==> config.mk <==
export PLATFORM = asap7
export DESIGN_NAME = dmem_arbiter_flat
export DESIGN_NICKNAME = d
export VERILOG_FILES = /design/src/rtl/dmem_arbiter_if.sv /design/src/rtl/dmem_arbiter.sv /design/src/flat_wrapper.sv
export SDC_FILE = /design/constraint.sdc
export NUM_CORES = 1
export LEC_CHECK = 0
export ABC_AREA = 1
export BUFFER_PORTS_ARGS = -buffer_cell BUFx2_ASAP7_75t_R
export CAP_MARGIN = 20
export CORE_UTILIZATION = 43
export CORNER = WC
export CTS_BUF_LIST = BUFx4_ASAP7_75t_R BUFx8_ASAP7_75t_R
export CTS_CLUSTER_DIAMETER = 15
export DETAILED_ROUTE_END_ITERATION = 8
export MAX_ROUTING_LAYER = M5
export PLACE_DENSITY = 0.91
export SLEW_MARGIN = 30
export SYNTH_ARGS = -nofsm -noshare
export SYNTH_HDL_FRONTEND = slang
export SYNTH_SLANG_ARGS = --single-unit
export TNS_END_PERCENT = 50
==> constraint.sdc <==
# times in ps, capacitances in fF
create_clock -name clk -period 602 [get_ports clk]
set_input_delay 0 -clock clk [delete_from_list [all_inputs] [get_ports clk]]
set_output_delay 0 -clock clk [all_outputs]
set_load 5 [all_outputs]
==> src/rtl/dmem_arbiter_if.sv <==
// Bundle of the two requester ports, the core stall line and the memory port
// of the data-memory arbiter. The master side is the outside world (core LSU,
// loader and the RAM model); the slave side is the arbiter itself.
interface dmem_arbiter_if #(
    parameter int AW         = 32,
    parameter int DW         = 32,
    parameter int DEPTH_LOG2 = 8
);
    // Port 0: core load/store unit
    logic                  p0_req;
    logic                  p0_we;
    logic [AW-1:0]         p0_addr;
    logic [DW-1:0]         p0_wdata;
    logic [DW/8-1:0]       p0_be;
    logic                  p0_gnt;
    logic                  p0_rvalid;
    logic [DW-1:0]         p0_rdata;
    logic                  p0_err;

    // Port 1: loader / debug
    logic                  p1_req;
    logic                  p1_we;
    logic [AW-1:0]         p1_addr;
    logic [DW-1:0]         p1_wdata;
    logic [DW/8-1:0]       p1_be;
    logic                  p1_gnt;
    logic                  p1_rvalid;
    logic [DW-1:0]         p1_rdata;
    logic                  p1_err;
    logic                  p1_lock;

    logic                  core_stall;

    // Single-port synchronous data memory
    logic                  mem_en;
    logic                  mem_we;
    logic [DEPTH_LOG2-1:0] mem_addr;
    logic [DW-1:0]         mem_wdata;
    logic [DW/8-1:0]       mem_be;
    logic [DW-1:0]         mem_rdata;

    modport master (
        output p0_req, p0_we, p0_addr, p0_wdata, p0_be,
        input  p0_gnt, p0_rvalid, p0_rdata, p0_err,
        output p1_req, p1_we, p1_addr, p1_wdata, p1_be, p1_lock,
        input  p1_gnt, p1_rvalid, p1_rdata, p1_err,
        input  core_stall,
        input  mem_en, mem_we, mem_addr, mem_wdata, mem_be,
        output mem_rdata
    );

    modport slave (
        input  p0_req, p0_we, p0_addr, p0_wdata, p0_be,
        output p0_gnt, p0_rvalid, p0_rdata, p0_err,
        input  p1_req, p1_we, p1_addr, p1_wdata, p1_be, p1_lock,
        output p1_gnt, p1_rvalid, p1_rdata, p1_err,
        output core_stall,
        output mem_en, mem_we, mem_addr, mem_wdata, mem_be,
        input  mem_rdata
    );
endinterface

==> src/rtl/dmem_arbiter.sv <==
// Two-port arbiter in front of the single-port data memory: round-robin
// between core (port 0) and loader (port 1), loader burst lock, misalignment
// detection, one-cycle fixed-latency responses and a core stall output.
module dmem_arbiter #(
    parameter int AW         = 32,
    parameter int DW         = 32,
    parameter int DEPTH_LOG2 = 8
) (
    input  logic           clk,
    input  logic           reset,
    dmem_arbiter_if.slave  bus
);
    localparam int NP = 2;
    localparam int BW = DW / 8;
    localparam logic [BW-1:0] BE_ALL = {BW{1'b1}};
    localparam logic [BW-1:0] BE_LO  = BE_ALL >> (BW / 2);
    localparam logic [BW-1:0] BE_HI  = ~BE_LO;

    typedef enum logic {
        ARB   = 1'b0,
        LOCK1 = 1'b1
    } state_t;

    // Requester fields gathered into arrays so both ports share one datapath.
    // Only the address bits that reach memory (plus the byte offset) matter.
    logic [NP-1:0]         req;
    logic [NP-1:0]         we;
    logic [NP-1:0]         mis;
    logic [DEPTH_LOG2+1:0] addr  [NP];
    logic [DW-1:0]         wdata [NP];
    logic [BW-1:0]         be    [NP];

    assign req      = {bus.p1_req, bus.p0_req};
    assign we       = {bus.p1_we,  bus.p0_we};
    assign addr[0]  = bus.p0_addr[DEPTH_LOG2+1:0];
    assign addr[1]  = bus.p1_addr[DEPTH_LOG2+1:0];
    assign wdata[0] = bus.p0_wdata;
    assign wdata[1] = bus.p1_wdata;
    assign be[0]    = bus.p0_be;
    assign be[1]    = bus.p1_be;

    // Word access must be word aligned, half-word access must be even.
    generate
        for (genvar gi = 0; gi < NP; gi++) begin : g_align
            assign mis[gi] = ((be[gi] == BE_ALL) && (addr[gi][1:0] != 2'b00)) ||
                             (((be[gi] == BE_LO) || (be[gi] == BE_HI)) && addr[gi][0]);
        end
    endgenerate

    state_t        state_q, state_d;
    logic          rr_q, rr_d;          // 0: core preferred on contention
    logic [NP-1:0] rvalid_q, rvalid_d;
    logic [NP-1:0] err_q, err_d;
    logic [NP-1:0] rd_q, rd_d;          // response carries memory read data

    logic [NP-1:0] gnt;
    logic          sel;
    logic          issue;

    // Combinational grant: lock gives port 1 exclusive use, otherwise
    // a lone requester wins and contention is resolved by rr_q.
    always_comb begin
        gnt = '0;
        if (!reset) begin
            if (state_q == LOCK1) begin
                gnt = {req[1], 1'b0};
            end else if (req == 2'b11) begin
                gnt = rr_q ? 2'b10 : 2'b01;
            end else begin
                gnt = req;
            end
        end
    end

    assign sel   = gnt[1];
    assign issue = (|gnt) && !mis[sel];

    // Next-state: FSM transitions, round-robin pointer and response capture.
    always_comb begin
        state_d  = state_q;
        rr_d     = rr_q;
        rvalid_d = gnt;
        err_d    = gnt & mis;
        rd_d     = gnt & ~we & ~mis;
        case (state_q)
            ARB: begin
                if (req == 2'b11) begin
                    rr_d = gnt[0];
                end
                if (gnt[1] && bus.p1_lock) begin
                    state_d = LOCK1;
                end
            end
            LOCK1: begin
                if (!bus.p1_lock) begin
                    state_d = ARB;
                    rr_d    = 1'b0;
                end
            end
            default: state_d = ARB;
        endcase
    end

    // Arbiter state and registered response flags.
    always_ff @(posedge clk or posedge reset) begin
        if (reset) begin
            state_q  <= ARB;
            rr_q     <= 1'b0;
            rvalid_q <= '0;
            err_q    <= '0;
            rd_q     <= '0;
        end else begin
            state_q  <= state_d;
            rr_q     <= rr_d;
            rvalid_q <= rvalid_d;
            err_q    <= err_d;
            rd_q     <= rd_d;
        end
    end

    assign bus.p0_gnt     = gnt[0];
    assign bus.p1_gnt     = gnt[1];
    assign bus.core_stall = req[0] && !gnt[0];

    assign bus.p0_rvalid  = rvalid_q[0];
    assign bus.p1_rvalid  = rvalid_q[1];
    assign bus.p0_err     = err_q[0];
    assign bus.p1_err     = err_q[1];
    assign bus.p0_rdata   = rd_q[0] ? bus.mem_rdata : '0;
    assign bus.p1_rdata   = rd_q[1] ? bus.mem_rdata : '0;

    // Memory buses are held at zero whenever no access is issued.
    assign bus.mem_en     = issue;
    assign bus.mem_we     = issue && we[sel];
    assign bus.mem_addr   = issue ? addr[sel][DEPTH_LOG2+1:2] : '0;
    assign bus.mem_wdata  = issue ? wdata[sel] : '0;
    assign bus.mem_be     = issue ? be[sel] : '0;
endmodule

==> src/flat_wrapper.sv <==
// flat-port wrapper written by rule: the top's interface ports become plain ports
module dmem_arbiter_flat 
#(
    parameter int AW         = 32,
    parameter int DW         = 32,
    parameter int DEPTH_LOG2 = 8
)
  (clk, reset, bus_p0_req, bus_p0_we, bus_p0_addr, bus_p0_wdata, bus_p0_be, bus_p0_gnt, bus_p0_rvalid, bus_p0_rdata, bus_p0_err, bus_p1_req, bus_p1_we, bus_p1_addr, bus_p1_wdata, bus_p1_be, bus_p1_lock, bus_p1_gnt, bus_p1_rvalid, bus_p1_rdata, bus_p1_err, bus_core_stall, bus_mem_en, bus_mem_we, bus_mem_addr, bus_mem_wdata, bus_mem_be, bus_mem_rdata);
  dmem_arbiter_if #(.AW(AW), .DW(DW), .DEPTH_LOG2(DEPTH_LOG2)) bus_i ();
  input  logic clk;
  input  logic reset;
  input wire logic [$bits(bus_i.p0_req)-1:0] bus_p0_req;
  input wire logic [$bits(bus_i.p0_we)-1:0] bus_p0_we;
  input wire logic [$bits(bus_i.p0_addr)-1:0] bus_p0_addr;
  input wire logic [$bits(bus_i.p0_wdata)-1:0] bus_p0_wdata;
  input wire logic [$bits(bus_i.p0_be)-1:0] bus_p0_be;
  output wire logic [$bits(bus_i.p0_gnt)-1:0] bus_p0_gnt;
  output wire logic [$bits(bus_i.p0_rvalid)-1:0] bus_p0_rvalid;
  output wire logic [$bits(bus_i.p0_rdata)-1:0] bus_p0_rdata;
  output wire logic [$bits(bus_i.p0_err)-1:0] bus_p0_err;
  input wire logic [$bits(bus_i.p1_req)-1:0] bus_p1_req;
  input wire logic [$bits(bus_i.p1_we)-1:0] bus_p1_we;
  input wire logic [$bits(bus_i.p1_addr)-1:0] bus_p1_addr;
  input wire logic [$bits(bus_i.p1_wdata)-1:0] bus_p1_wdata;
  input wire logic [$bits(bus_i.p1_be)-1:0] bus_p1_be;
  input wire logic [$bits(bus_i.p1_lock)-1:0] bus_p1_lock;
  output wire logic [$bits(bus_i.p1_gnt)-1:0] bus_p1_gnt;
  output wire logic [$bits(bus_i.p1_rvalid)-1:0] bus_p1_rvalid;
  output wire logic [$bits(bus_i.p1_rdata)-1:0] bus_p1_rdata;
  output wire logic [$bits(bus_i.p1_err)-1:0] bus_p1_err;
  output wire logic [$bits(bus_i.core_stall)-1:0] bus_core_stall;
  output wire logic [$bits(bus_i.mem_en)-1:0] bus_mem_en;
  output wire logic [$bits(bus_i.mem_we)-1:0] bus_mem_we;
  output wire logic [$bits(bus_i.mem_addr)-1:0] bus_mem_addr;
  output wire logic [$bits(bus_i.mem_wdata)-1:0] bus_mem_wdata;
  output wire logic [$bits(bus_i.mem_be)-1:0] bus_mem_be;
  input wire logic [$bits(bus_i.mem_rdata)-1:0] bus_mem_rdata;
  assign bus_i.p0_req = bus_p0_req;
  assign bus_i.p0_we = bus_p0_we;
  assign bus_i.p0_addr = bus_p0_addr;
  assign bus_i.p0_wdata = bus_p0_wdata;
  assign bus_i.p0_be = bus_p0_be;
  assign bus_p0_gnt = bus_i.p0_gnt;
  assign bus_p0_rvalid = bus_i.p0_rvalid;
  assign bus_p0_rdata = bus_i.p0_rdata;
  assign bus_p0_err = bus_i.p0_err;
  assign bus_i.p1_req = bus_p1_req;
  assign bus_i.p1_we = bus_p1_we;
  assign bus_i.p1_addr = bus_p1_addr;
  assign bus_i.p1_wdata = bus_p1_wdata;
  assign bus_i.p1_be = bus_p1_be;
  assign bus_i.p1_lock = bus_p1_lock;
  assign bus_p1_gnt = bus_i.p1_gnt;
  assign bus_p1_rvalid = bus_i.p1_rvalid;
  assign bus_p1_rdata = bus_i.p1_rdata;
  assign bus_p1_err = bus_i.p1_err;
  assign bus_core_stall = bus_i.core_stall;
  assign bus_mem_en = bus_i.mem_en;
  assign bus_mem_we = bus_i.mem_we;
  assign bus_mem_addr = bus_i.mem_addr;
  assign bus_mem_wdata = bus_i.mem_wdata;
  assign bus_mem_be = bus_i.mem_be;
  assign bus_i.mem_rdata = bus_mem_rdata;
  dmem_arbiter #(.AW(AW), .DW(DW), .DEPTH_LOG2(DEPTH_LOG2)) u_core (.clk(clk), .reset(reset), .bus(bus_i));
endmodule
### Word-level counts from Yosys, hierarchy flattened

Cells that the tools add are included.

| storage, ports and cells | value |
|---|---|
| register bits | 8 |
| bits of input ports | 175 |
| word-level logic and storage cells | 69 |

| operators by class | value |
|---|---|
| reductions and logical operators | 18 |
| bitwise gates (word level) | 7 |
| eq/ne operators | 9 |
| multiplexer cells | 28 |
| $lt $le $gt $ge | 2 |

Operator list:

| cell | number |
|---|---|
| two-way mux 32 bit | 6 |
| two-way mux 10 bit | 3 |
| == test 4 bit (second input constant) | 4 |
| two-way mux 4 bit | 4 |
| == test 4 x 2 -> 1 bit (second input constant) | 2 |
| logical AND 1 bit | 8 |
| two-way mux 1 bit | 8 |
| two-way mux 2 bit | 4 |
| two-way mux 8 bit | 1 |
| AND 2 bit | 3 |
| logical OR 1 bit | 4 |
| NOT 2 bit | 2 |
| case mux 1 bit (2 select lines) | 2 |
| nonzero test 2 bit | 2 |
| == test 2 bit (second input constant) | 1 |
| >= comparator 2 bit (second input constant) | 1 |
| zero test 1 bit | 2 |
| less-than comparator 1 x 2 -> 1 bit (second input constant) | 1 |
| != test 2 x 1 -> 1 bit (second input constant) | 1 |
| != test 2 bit (second input constant) | 1 |
| NOT 1 -> 2 bit | 1 |
| AND reduction 2 bit | 1 |
| OR reduction 2 bit | 1 |
| NOT 1 bit | 1 |

### Longest topological paths before layout

Gate-level depths: netlist (run 1).

| depth | value |
|---|---|
| word-level depth | 9 |
| mapped depth | 8 |
| mapped depth without buffers | 6 |

### Worst setup path before layout (run 1)

Ideal clock, no wire load.

| timing | value |
|---|---|
| path type | reg2out |
| start | register u_core.state_q |
| end | output bus_mem_be[0] |
| setup slack | 246.0 ps |
| data arrival time | 356.0 ps |
| stages on the path, launching flop included | 8 |
| path through | DFFASRHQNx1 NAND2x2 OAI21x1 INVx4 OAI21x1 BUFx12f BUFx12f AOI21x1 |

| on the way | value |
|---|---|
| word-level cells in the longest chain between the ends | 7 |
| elaborated cells between the ends (all ways) | 12 |
| those cells by class | 8 x mux; 1 x bitwise; 3 x reduce/logical |

RTL lines:

| item | line | source |
|---|---|---|
| start: declaration | dmem_arbiter.sv:50 | `state_t state_q, state_d;` |
| start signal: assignment | dmem_arbiter.sv:113 | `state_q <= state_d;` |
| two-way mux 2 bit * | dmem_arbiter.sv:65 | `if (state_q == LOCK1) begin` |
| two-way mux 2 bit * | dmem_arbiter.sv:64 | `if (!reset) begin` |
| via bus_p1_gnt | flat_wrapper.sv:27 | `output wire logic [$bits(bus_i.p1_gnt)-1:0] bus_p1_gnt;` |
| NOT 1 -> 2 bit (implied by the code) / two-way mux 1 bit (equally long branches) | dmem_arbiter.sv:137, dmem_arbiter.sv:76 |  |
| two-way mux 4 bit (implied by the code) / two-way mux 1 bit (equally long branches) | dmem_arbiter.sv:137, dmem_arbiter.sv:76 |  |
| two-way mux 4 bit (implied by the code) / zero test 1 bit (equally long branches) | dmem_arbiter.sv:137, dmem_arbiter.sv:76 |  |
| two-way mux 4 bit (implied by the code) / logical AND 1 bit (equally long branches) | dmem_arbiter.sv:137, dmem_arbiter.sv:76 |  |
| two-way mux 4 bit * | dmem_arbiter.sv:137 | `assign bus.mem_be = issue ? be[sel] : '0;` |
| end: declaration | flat_wrapper.sv:36 | `output wire logic [$bits(bus_i.mem_be)-1:0] bus_mem_be;` |

The timed path passes the listed nets; every way through them passes the cells marked *. The select of a mux whose other input is x is not followed.

### Worst setup path after layout (run 1)

| timing | value |
|---|---|
| start | register u_core.state_q |
| end | output bus_mem_wdata[7] |

| on the way | value |
|---|---|
| word-level cells in the longest chain between the ends | 7 |
| elaborated cells between the ends (all ways) | 12 |
| those cells by class | 8 x mux; 1 x bitwise; 3 x reduce/logical |

RTL lines:

| item | line | source |
|---|---|---|
| two-way mux 2 bit * | dmem_arbiter.sv:65 |  |
| two-way mux 2 bit * | dmem_arbiter.sv:64 |  |
| NOT 1 -> 2 bit (implied by the code) / two-way mux 1 bit (equally long branches) | dmem_arbiter.sv:136, dmem_arbiter.sv:76 |  |
| two-way mux 32 bit (implied by the code) / two-way mux 1 bit (equally long branches) | dmem_arbiter.sv:136, dmem_arbiter.sv:76 |  |
| two-way mux 32 bit (implied by the code) / zero test 1 bit (equally long branches) | dmem_arbiter.sv:136, dmem_arbiter.sv:76 |  |
| two-way mux 32 bit (implied by the code) / logical AND 1 bit (equally long branches) | dmem_arbiter.sv:136, dmem_arbiter.sv:76 |  |
| two-way mux 32 bit * | dmem_arbiter.sv:136 | `assign bus.mem_wdata = issue ? wdata[sel] : '0;` |
| end: declaration | flat_wrapper.sv:35 | `output wire logic [$bits(bus_i.mem_wdata)-1:0] bus_mem_wdata;` |

Mark *: on every way between the ends. The rest lies on a longest branch, timed or not. The select of a mux whose other input is x is not followed.

==> run metrics, run 1 <==
Synth top area share 0.351; sequential cell area 3.03 um2; Initial Util 0.444; core area roughly 86 um2; Final setup viols 0; worst skew pair latency around 65 ps; Tot Pwr 0.109 mW; initial DRC count 69; Syn Area/Cell between 0.09 and 0.1 um2; Final nets about 830; largest fanout on the critical path 24; Mapped Cells between 400 and 500; M4 GRT Util 0.0544; gr usage total 0.136; Power Dens Cells slightly below 2000 nW/um2; CP Depth 8; design area roughly 56 um2; via count between 3,000 and 4,000; CP max-delay cell DFFASRHQNx1; Critical Path Start Type flip-flop; Distinct cells, synth 26; Static Leak between 700 and 800 nW; Max stage delay on crit path 111 ps; CP Data Required Time roughly 600 ps; Max rail drop VDD just under 0.0006 V; max_cap viols 0; failing checks hold timing; via/cell ratio 5.46; CTS tree done; Commonest cells post-synth NOR2x1, INVx1, AOI21x1; first-pass GRT wire length about 1800 um; largest net degree at the start of global routing 73; area of the multi-input gates approximately 26 um2; RePlAce Congestion a little over 0.6; Post-Place Cell Area 54.9 um2; post-synthesis sequential area ratio 0.0791; CTS H-tree lvls 1; asr flop ratio synth 1.00; # port buffers between 200 and 250; crit share post-route 0.899; Root Driver BUFx4; fin util 0.650; First-pass DRT Iterations 2; sw frac 0.525; total grt overflow 0; FILL cells between 500 and 600; Critical Path AT roughly 540 ps; status finished, violations left; CP cell instances NAND2x2 > NOR3x2 > OAI21x1 > BUFx3 > BUFx6f > BUFx5 > AOI21x1 > BUFx2; simple-gate share of the synthesized area 0.510; Resize count post-CTS 0; synth warn 1; post-synthesis compound-gate area fraction 0.172; post-synth top area cell NOR2x1; CTS sink count 8; # diodes 0; TNS Setup 0 ps; NetSw 0.0572 mW; RSZ-0062 raised after global routing no; Top FF cell, synth DFFASRHQNx1; grt M2 use 0.190; IO Pins about 290; Reg2Reg Depth 7; Tmin final 541 ps; CP delay by family, top buffers and inverters; crit path kind reg -> out; Sequential Power Share 0.093; vias in the first global route 3,989; combinational power share 0.808; GRT Max-Usage Layer M3; critical path endpoint category output port; hpwl dp ~1000 um; Slew Limit Fails 0; Die Wd 11.4 um; count leader, synth NOR2x1; Yosys reg bits 8; Final Hold Viols 1; Cell Int Power a little over 0.05 mW; clock power share 0.098; largest family of logic cells by synthesized area simple AND/OR/NAND/NOR gates; Antenna Violating Nets Remaining 0; Hold Crit Class in -> reg; Post-Syn Area between 30 and 40 um2; adder-cell share of the synthesized area 0; worst slew pin tran between 150 and 200 ps; DRC 0; Clock Tree Buf Depth 2; hold slack final -1.26 ps; P&R area growth vs syn 46.2%; DRT Wirelength roughly 1200 um; Fmax 1850 MHz; full die area 131 um2; clk_skew ~1.7 ps; die height between 10 and 15 um; WP buf/inv 4; xor and xnor fraction of the mapped netlist area 0.00875; Slew HR 0.438; fraction of layout cells with a size suffix above 1 0.502; Std-Cell Rows 34; WHS Path Cells 4; drt wl/cell 1.62 um; M3 GRT Util 0.202; top cells by area, synth NOR2x1, AOI21x1, INVx1; CTS buffer count 3; Clock transition at path regs about 18 ps
## worst min-delay path, stage by stage
cell and delay [ps]:
BUFx2 19, BUFx2 25, BUFx2 25, NOR2x1 15
## final timing paths
check / start / endpoint / slack (ps)
min: bus_p0_we / u_core.rd_q[0] / -1
max: u_core.state_q / bus_mem_wdata[7] / 61
min reg2reg: u_core.rr_q / u_core.rr_q / 125
max reg2reg: u_core.rr_q / u_core.rd_q[0] / 179
max in group asynchronous: reset / u_core.rvalid_q[1] / 544
min in group asynchronous: reset / u_core.state_q / 26
## what timing repair did
action / in CTS / in global routing
setup buffers: 0 / 0
hold buffers: 11 / 0
endpoints found under the hold margin: 15 / 0
## cells by family after synthesis
group,after synthesis
DFF,8
xor gates and xnor gates,2
other,1
buffers and inverters,121
AOI/OAI and AO/OA,56
and+or+nand+nor,214
## flip-flops by register name (all words and copies together) (netlist names)
| signal | cells |
|---|---|
| u_core.err_q | 2 |
| u_core.rr_q | 1 |
| u_core.state_q | 1 |
| u_core.rvalid_q | 2 |
| u_core.rd_q | 2 |
## power groups by stage
stage	Sequential [mW]	Combinational (mW)	Clock, mW
3_3_place_gp	0.0103	0.0856	0
6_report	0.0102	0.0882	0.0107
2_1_floorplan	0.0102	0.0681	0
3_5_place_dp	0.0103	0.0877	0
4_1_cts	0.0102	0.0888	0.0108
5_1_grt	0.0103	0.0923	0.0114
## per-layer routing
metal	routed length (um)	vias to the layer above
M3	506	306
M2	366	1858
M6	0	0
M5	139	0
M7	0	-
M4	151	124
M1	-	1636
## cells in the final DEF, fill, tap and decap left out, types with 4 or more instances in the layout
cell           n
OAI21x1        6
BUFx3          4
AND2x2        42
INVx1         91
DFFASRHQNx1    8
AOI21x1       45
NOR2x1       154
NAND2x1        5
BUFx2        259
TIEHIx1        8
## cell type report
cell class,count,area share
clock buffers,3,0.00546
multi-input cells,272,0.472
well taps,68,0.0354
tie cells,8,0.00625
repair buffers,267,0.353
inverters,93,0.0739
flip-flops and latches,8,0.0541
## per-stage QoR
stage               instances  setup WS [ps]
floorplan                 409            246
global placement          703            151
detailed placement        705            139
CTS                       719           64.2
global route              719           42.1
finish                    719           61.0
Power figures use the tool's default switching activity.
==> inputs of run 2 (changes only) <==
--- a/config.mk
+++ b/config.mk
@@ -8,6 +8,7 @@
 export ABC_AREA = 1
 export BUFFER_PORTS_ARGS = -buffer_cell BUFx2_ASAP7_75t_R
 export CAP_MARGIN = 20
+export CORE_ASPECT_RATIO = 0.5
 export CORE_UTILIZATION = 43
 export CORNER = WC
 export CTS_BUF_LIST = BUFx4_ASAP7_75t_R BUFx8_ASAP7_75t_R
==> run metrics, run 2 (synthesis gave the netlist of run 1 again) <==
Max rail drop VDD 0.000670 V (+15%); TNS Setup 0 ps (unchanged); CTS tree done; CTS buffer count 3 (unchanged); IO Pins 292 (unchanged); CP max-delay cell DFFASRHQNx1; fin util 0.656 (+0.00674); # port buffers 247 (unchanged); hpwl dp 950 um (-9.1%); via count 3,960 (+0.92%); P&R area growth vs syn 47.4%; Final nets 834 (+0.72%); CP Data Required Time 602 ps (about the same); Die Wd 15.4 um (+34%); Setup WS post-layout 82.8 ps (+21.8 ps); First-pass DRT Iterations 3 (+1); Cells after DPL 683 (-3.1%); CP cell instances NAND2x2 > OAI21x1 > INVx4 > OAI21x1 > BUFx2 > AOI21x1 > BUFx2; initial DRC count 57 (-17%); WP buf/inv 3 (-1); final cell count without fillers 705 (-1.9%); Slew Limit Fails 0 (unchanged); drt wl/cell 1.58 um (-2.1%); Tmin final 519 ps (-21.8 ps); setup repair bufs after CTS 0 (unchanged); FILL cells 457 (-8.8%); Std-Cell Rows 24 (-29%); design area 56.5 um2 (+0.83%); fraction of layout cells with a size suffix above 1 0.507 (+0.00455); total grt overflow 0 (unchanged); worst slew pin tran 175 ps (-4.47 ps); Final Hold Viols 0 (-1); # diodes 0 (unchanged); CTS H-tree lvls 1 (unchanged); Static Leak 784 nW (+3.4%); Root Driver BUFx4; pre-CTS setup slack 147 ps (+8.20 ps); full die area 133 um2 (+1.8%); Tot Pwr 0.111 mW (+1.9%); Initial Util 0.445 (+0.000903); largest net degree at the start of global routing 92 (+26%); WL M2 325 um (-11%); RePlAce Congestion 0.583 (-3.7%); most frequent cells in the layout BUFx2, NOR2x1, INVx1; CP delay by family, top buffers and inverters; Slew HR 0.452 (+0.0140); critical path endpoint category output port; DRT Wirelength 1120 um (-4.0%); M4 WL 133 um (-12%); clk_skew 1.07 ps (-0.614 ps); Max stage delay on crit path 112 ps (about the same); Critical Path Start Type flip-flop; Hold Crit Class in -> reg; status complete, no violations; Antenna Violating Nets Remaining 0 (unchanged); crit share post-route 0.862 (-0.0362); largest fanout on the critical path 17 (-29%); gr usage total 0.126 (-0.0105); max_cap viols 0 (unchanged); registers with the most flip-flops u_core.err_q: 2 flops, u_core.rd_q: 2 flops, u_core.rvalid_q: 2 flops; CTS sink count 8 (unchanged); first-pass GRT wire length 1710 um (-6.5%); Clock Tree Buf Depth 2 (unchanged); core area 86.1 um2 (-0.20%); Clock transition at path regs 19 ps (about the same); Fmax 1930 MHz (+4.2%); die height 8.68 um (-24%); vias in the first global route 4,013 (+0.60%); Critical Path AT 519 ps (-22 ps); Post-Place Cell Area 54.0 um2 (-1.6%); hold slack final 0.666 ps (+1.93 ps); most common cell after layout, fill and taps aside BUFx2; Final setup viols 0 (unchanged); M3 WL post-DR 504 um (-0.40%); worst skew pair latency 65 ps (about the same); DRC 0 (unchanged); RSZ-0062 raised after global routing no; via/cell ratio 5.62 (+2.9%); crit path kind reg -> out; Power Dens Cells 1970 nW/um2 (+1.1%)
==> run 2: cell types whose count changed in the layout (fill, tap and decap cells not counted), sizes merged <==
| cell | before | now |
|---|---|---|
| BUF | 270 | 276 |
==> run 2: path summary, 6_finish.rpt <==
kind	start	to	slack, ps	depth (start not counted)
setup / recovery	u_core.state_q	bus_mem_wdata[14]	83	7
hold / removal	bus_p0_req	u_core.rvalid_q[1]	0.7	4
setup reg to reg	u_core.state_q	u_core.rd_q[1]	226	5
hold reg to reg	u_core.rr_q	u_core.rr_q	124	2
max in group asynchronous	reset	u_core.rvalid_q[0]	542	4
min in group asynchronous	reset	u_core.rd_q[1]	27	4
==> run 2: power breakdown <==
| part | switching [mW] | total [mW] | internal, mW |
|---|---|---|---|
| combinational | 0.0527 | 0.0897 | 0.0362 |
| clock | 0.00407 | 0.0110 | 0.00696 |
| sequential | 0.00111 | 0.0104 | 0.00930 |
| total | 0.0578 | 0.111 | 0.0525 |
==> run 2: routing by layer <==
metal,vias up,share of wire,GRT usage
M6,0,0,-
M3,292,0.45,0.196
M4,159,0.12,0.0310
M1,1648,-,-
M5,0,0.14,0.0812
M2,1861,0.29,0.168
M7,-,0,-
==> run 2: final cells by class <==
class / instances / area (um2) / share of cell area
tie: 8 / 0.350 / 0.00619
clock buffer: 3 / 0.306 / 0.00542
tap: 48 / 1.40 / 0.0248
multi-input combinational: 272 / 26.5 / 0.468
timing repair buffer: 273 / 20.8 / 0.368
sequential: 8 / 3.03 / 0.0537
inverter: 93 / 4.14 / 0.0733
==> run 2: what timing repair did <==
item / CTS / global route
hold buffers: 13 / 0
hold endpoints to repair: 15 / 0
resized for setup: 0 / 0
==> run 2: worst min-delay path, delay by kind of cell <==
kind | cells | cell delay, ps
buf+inv | 2 | 38
simple gates | 1 | 18
compound gates | 1 | 31
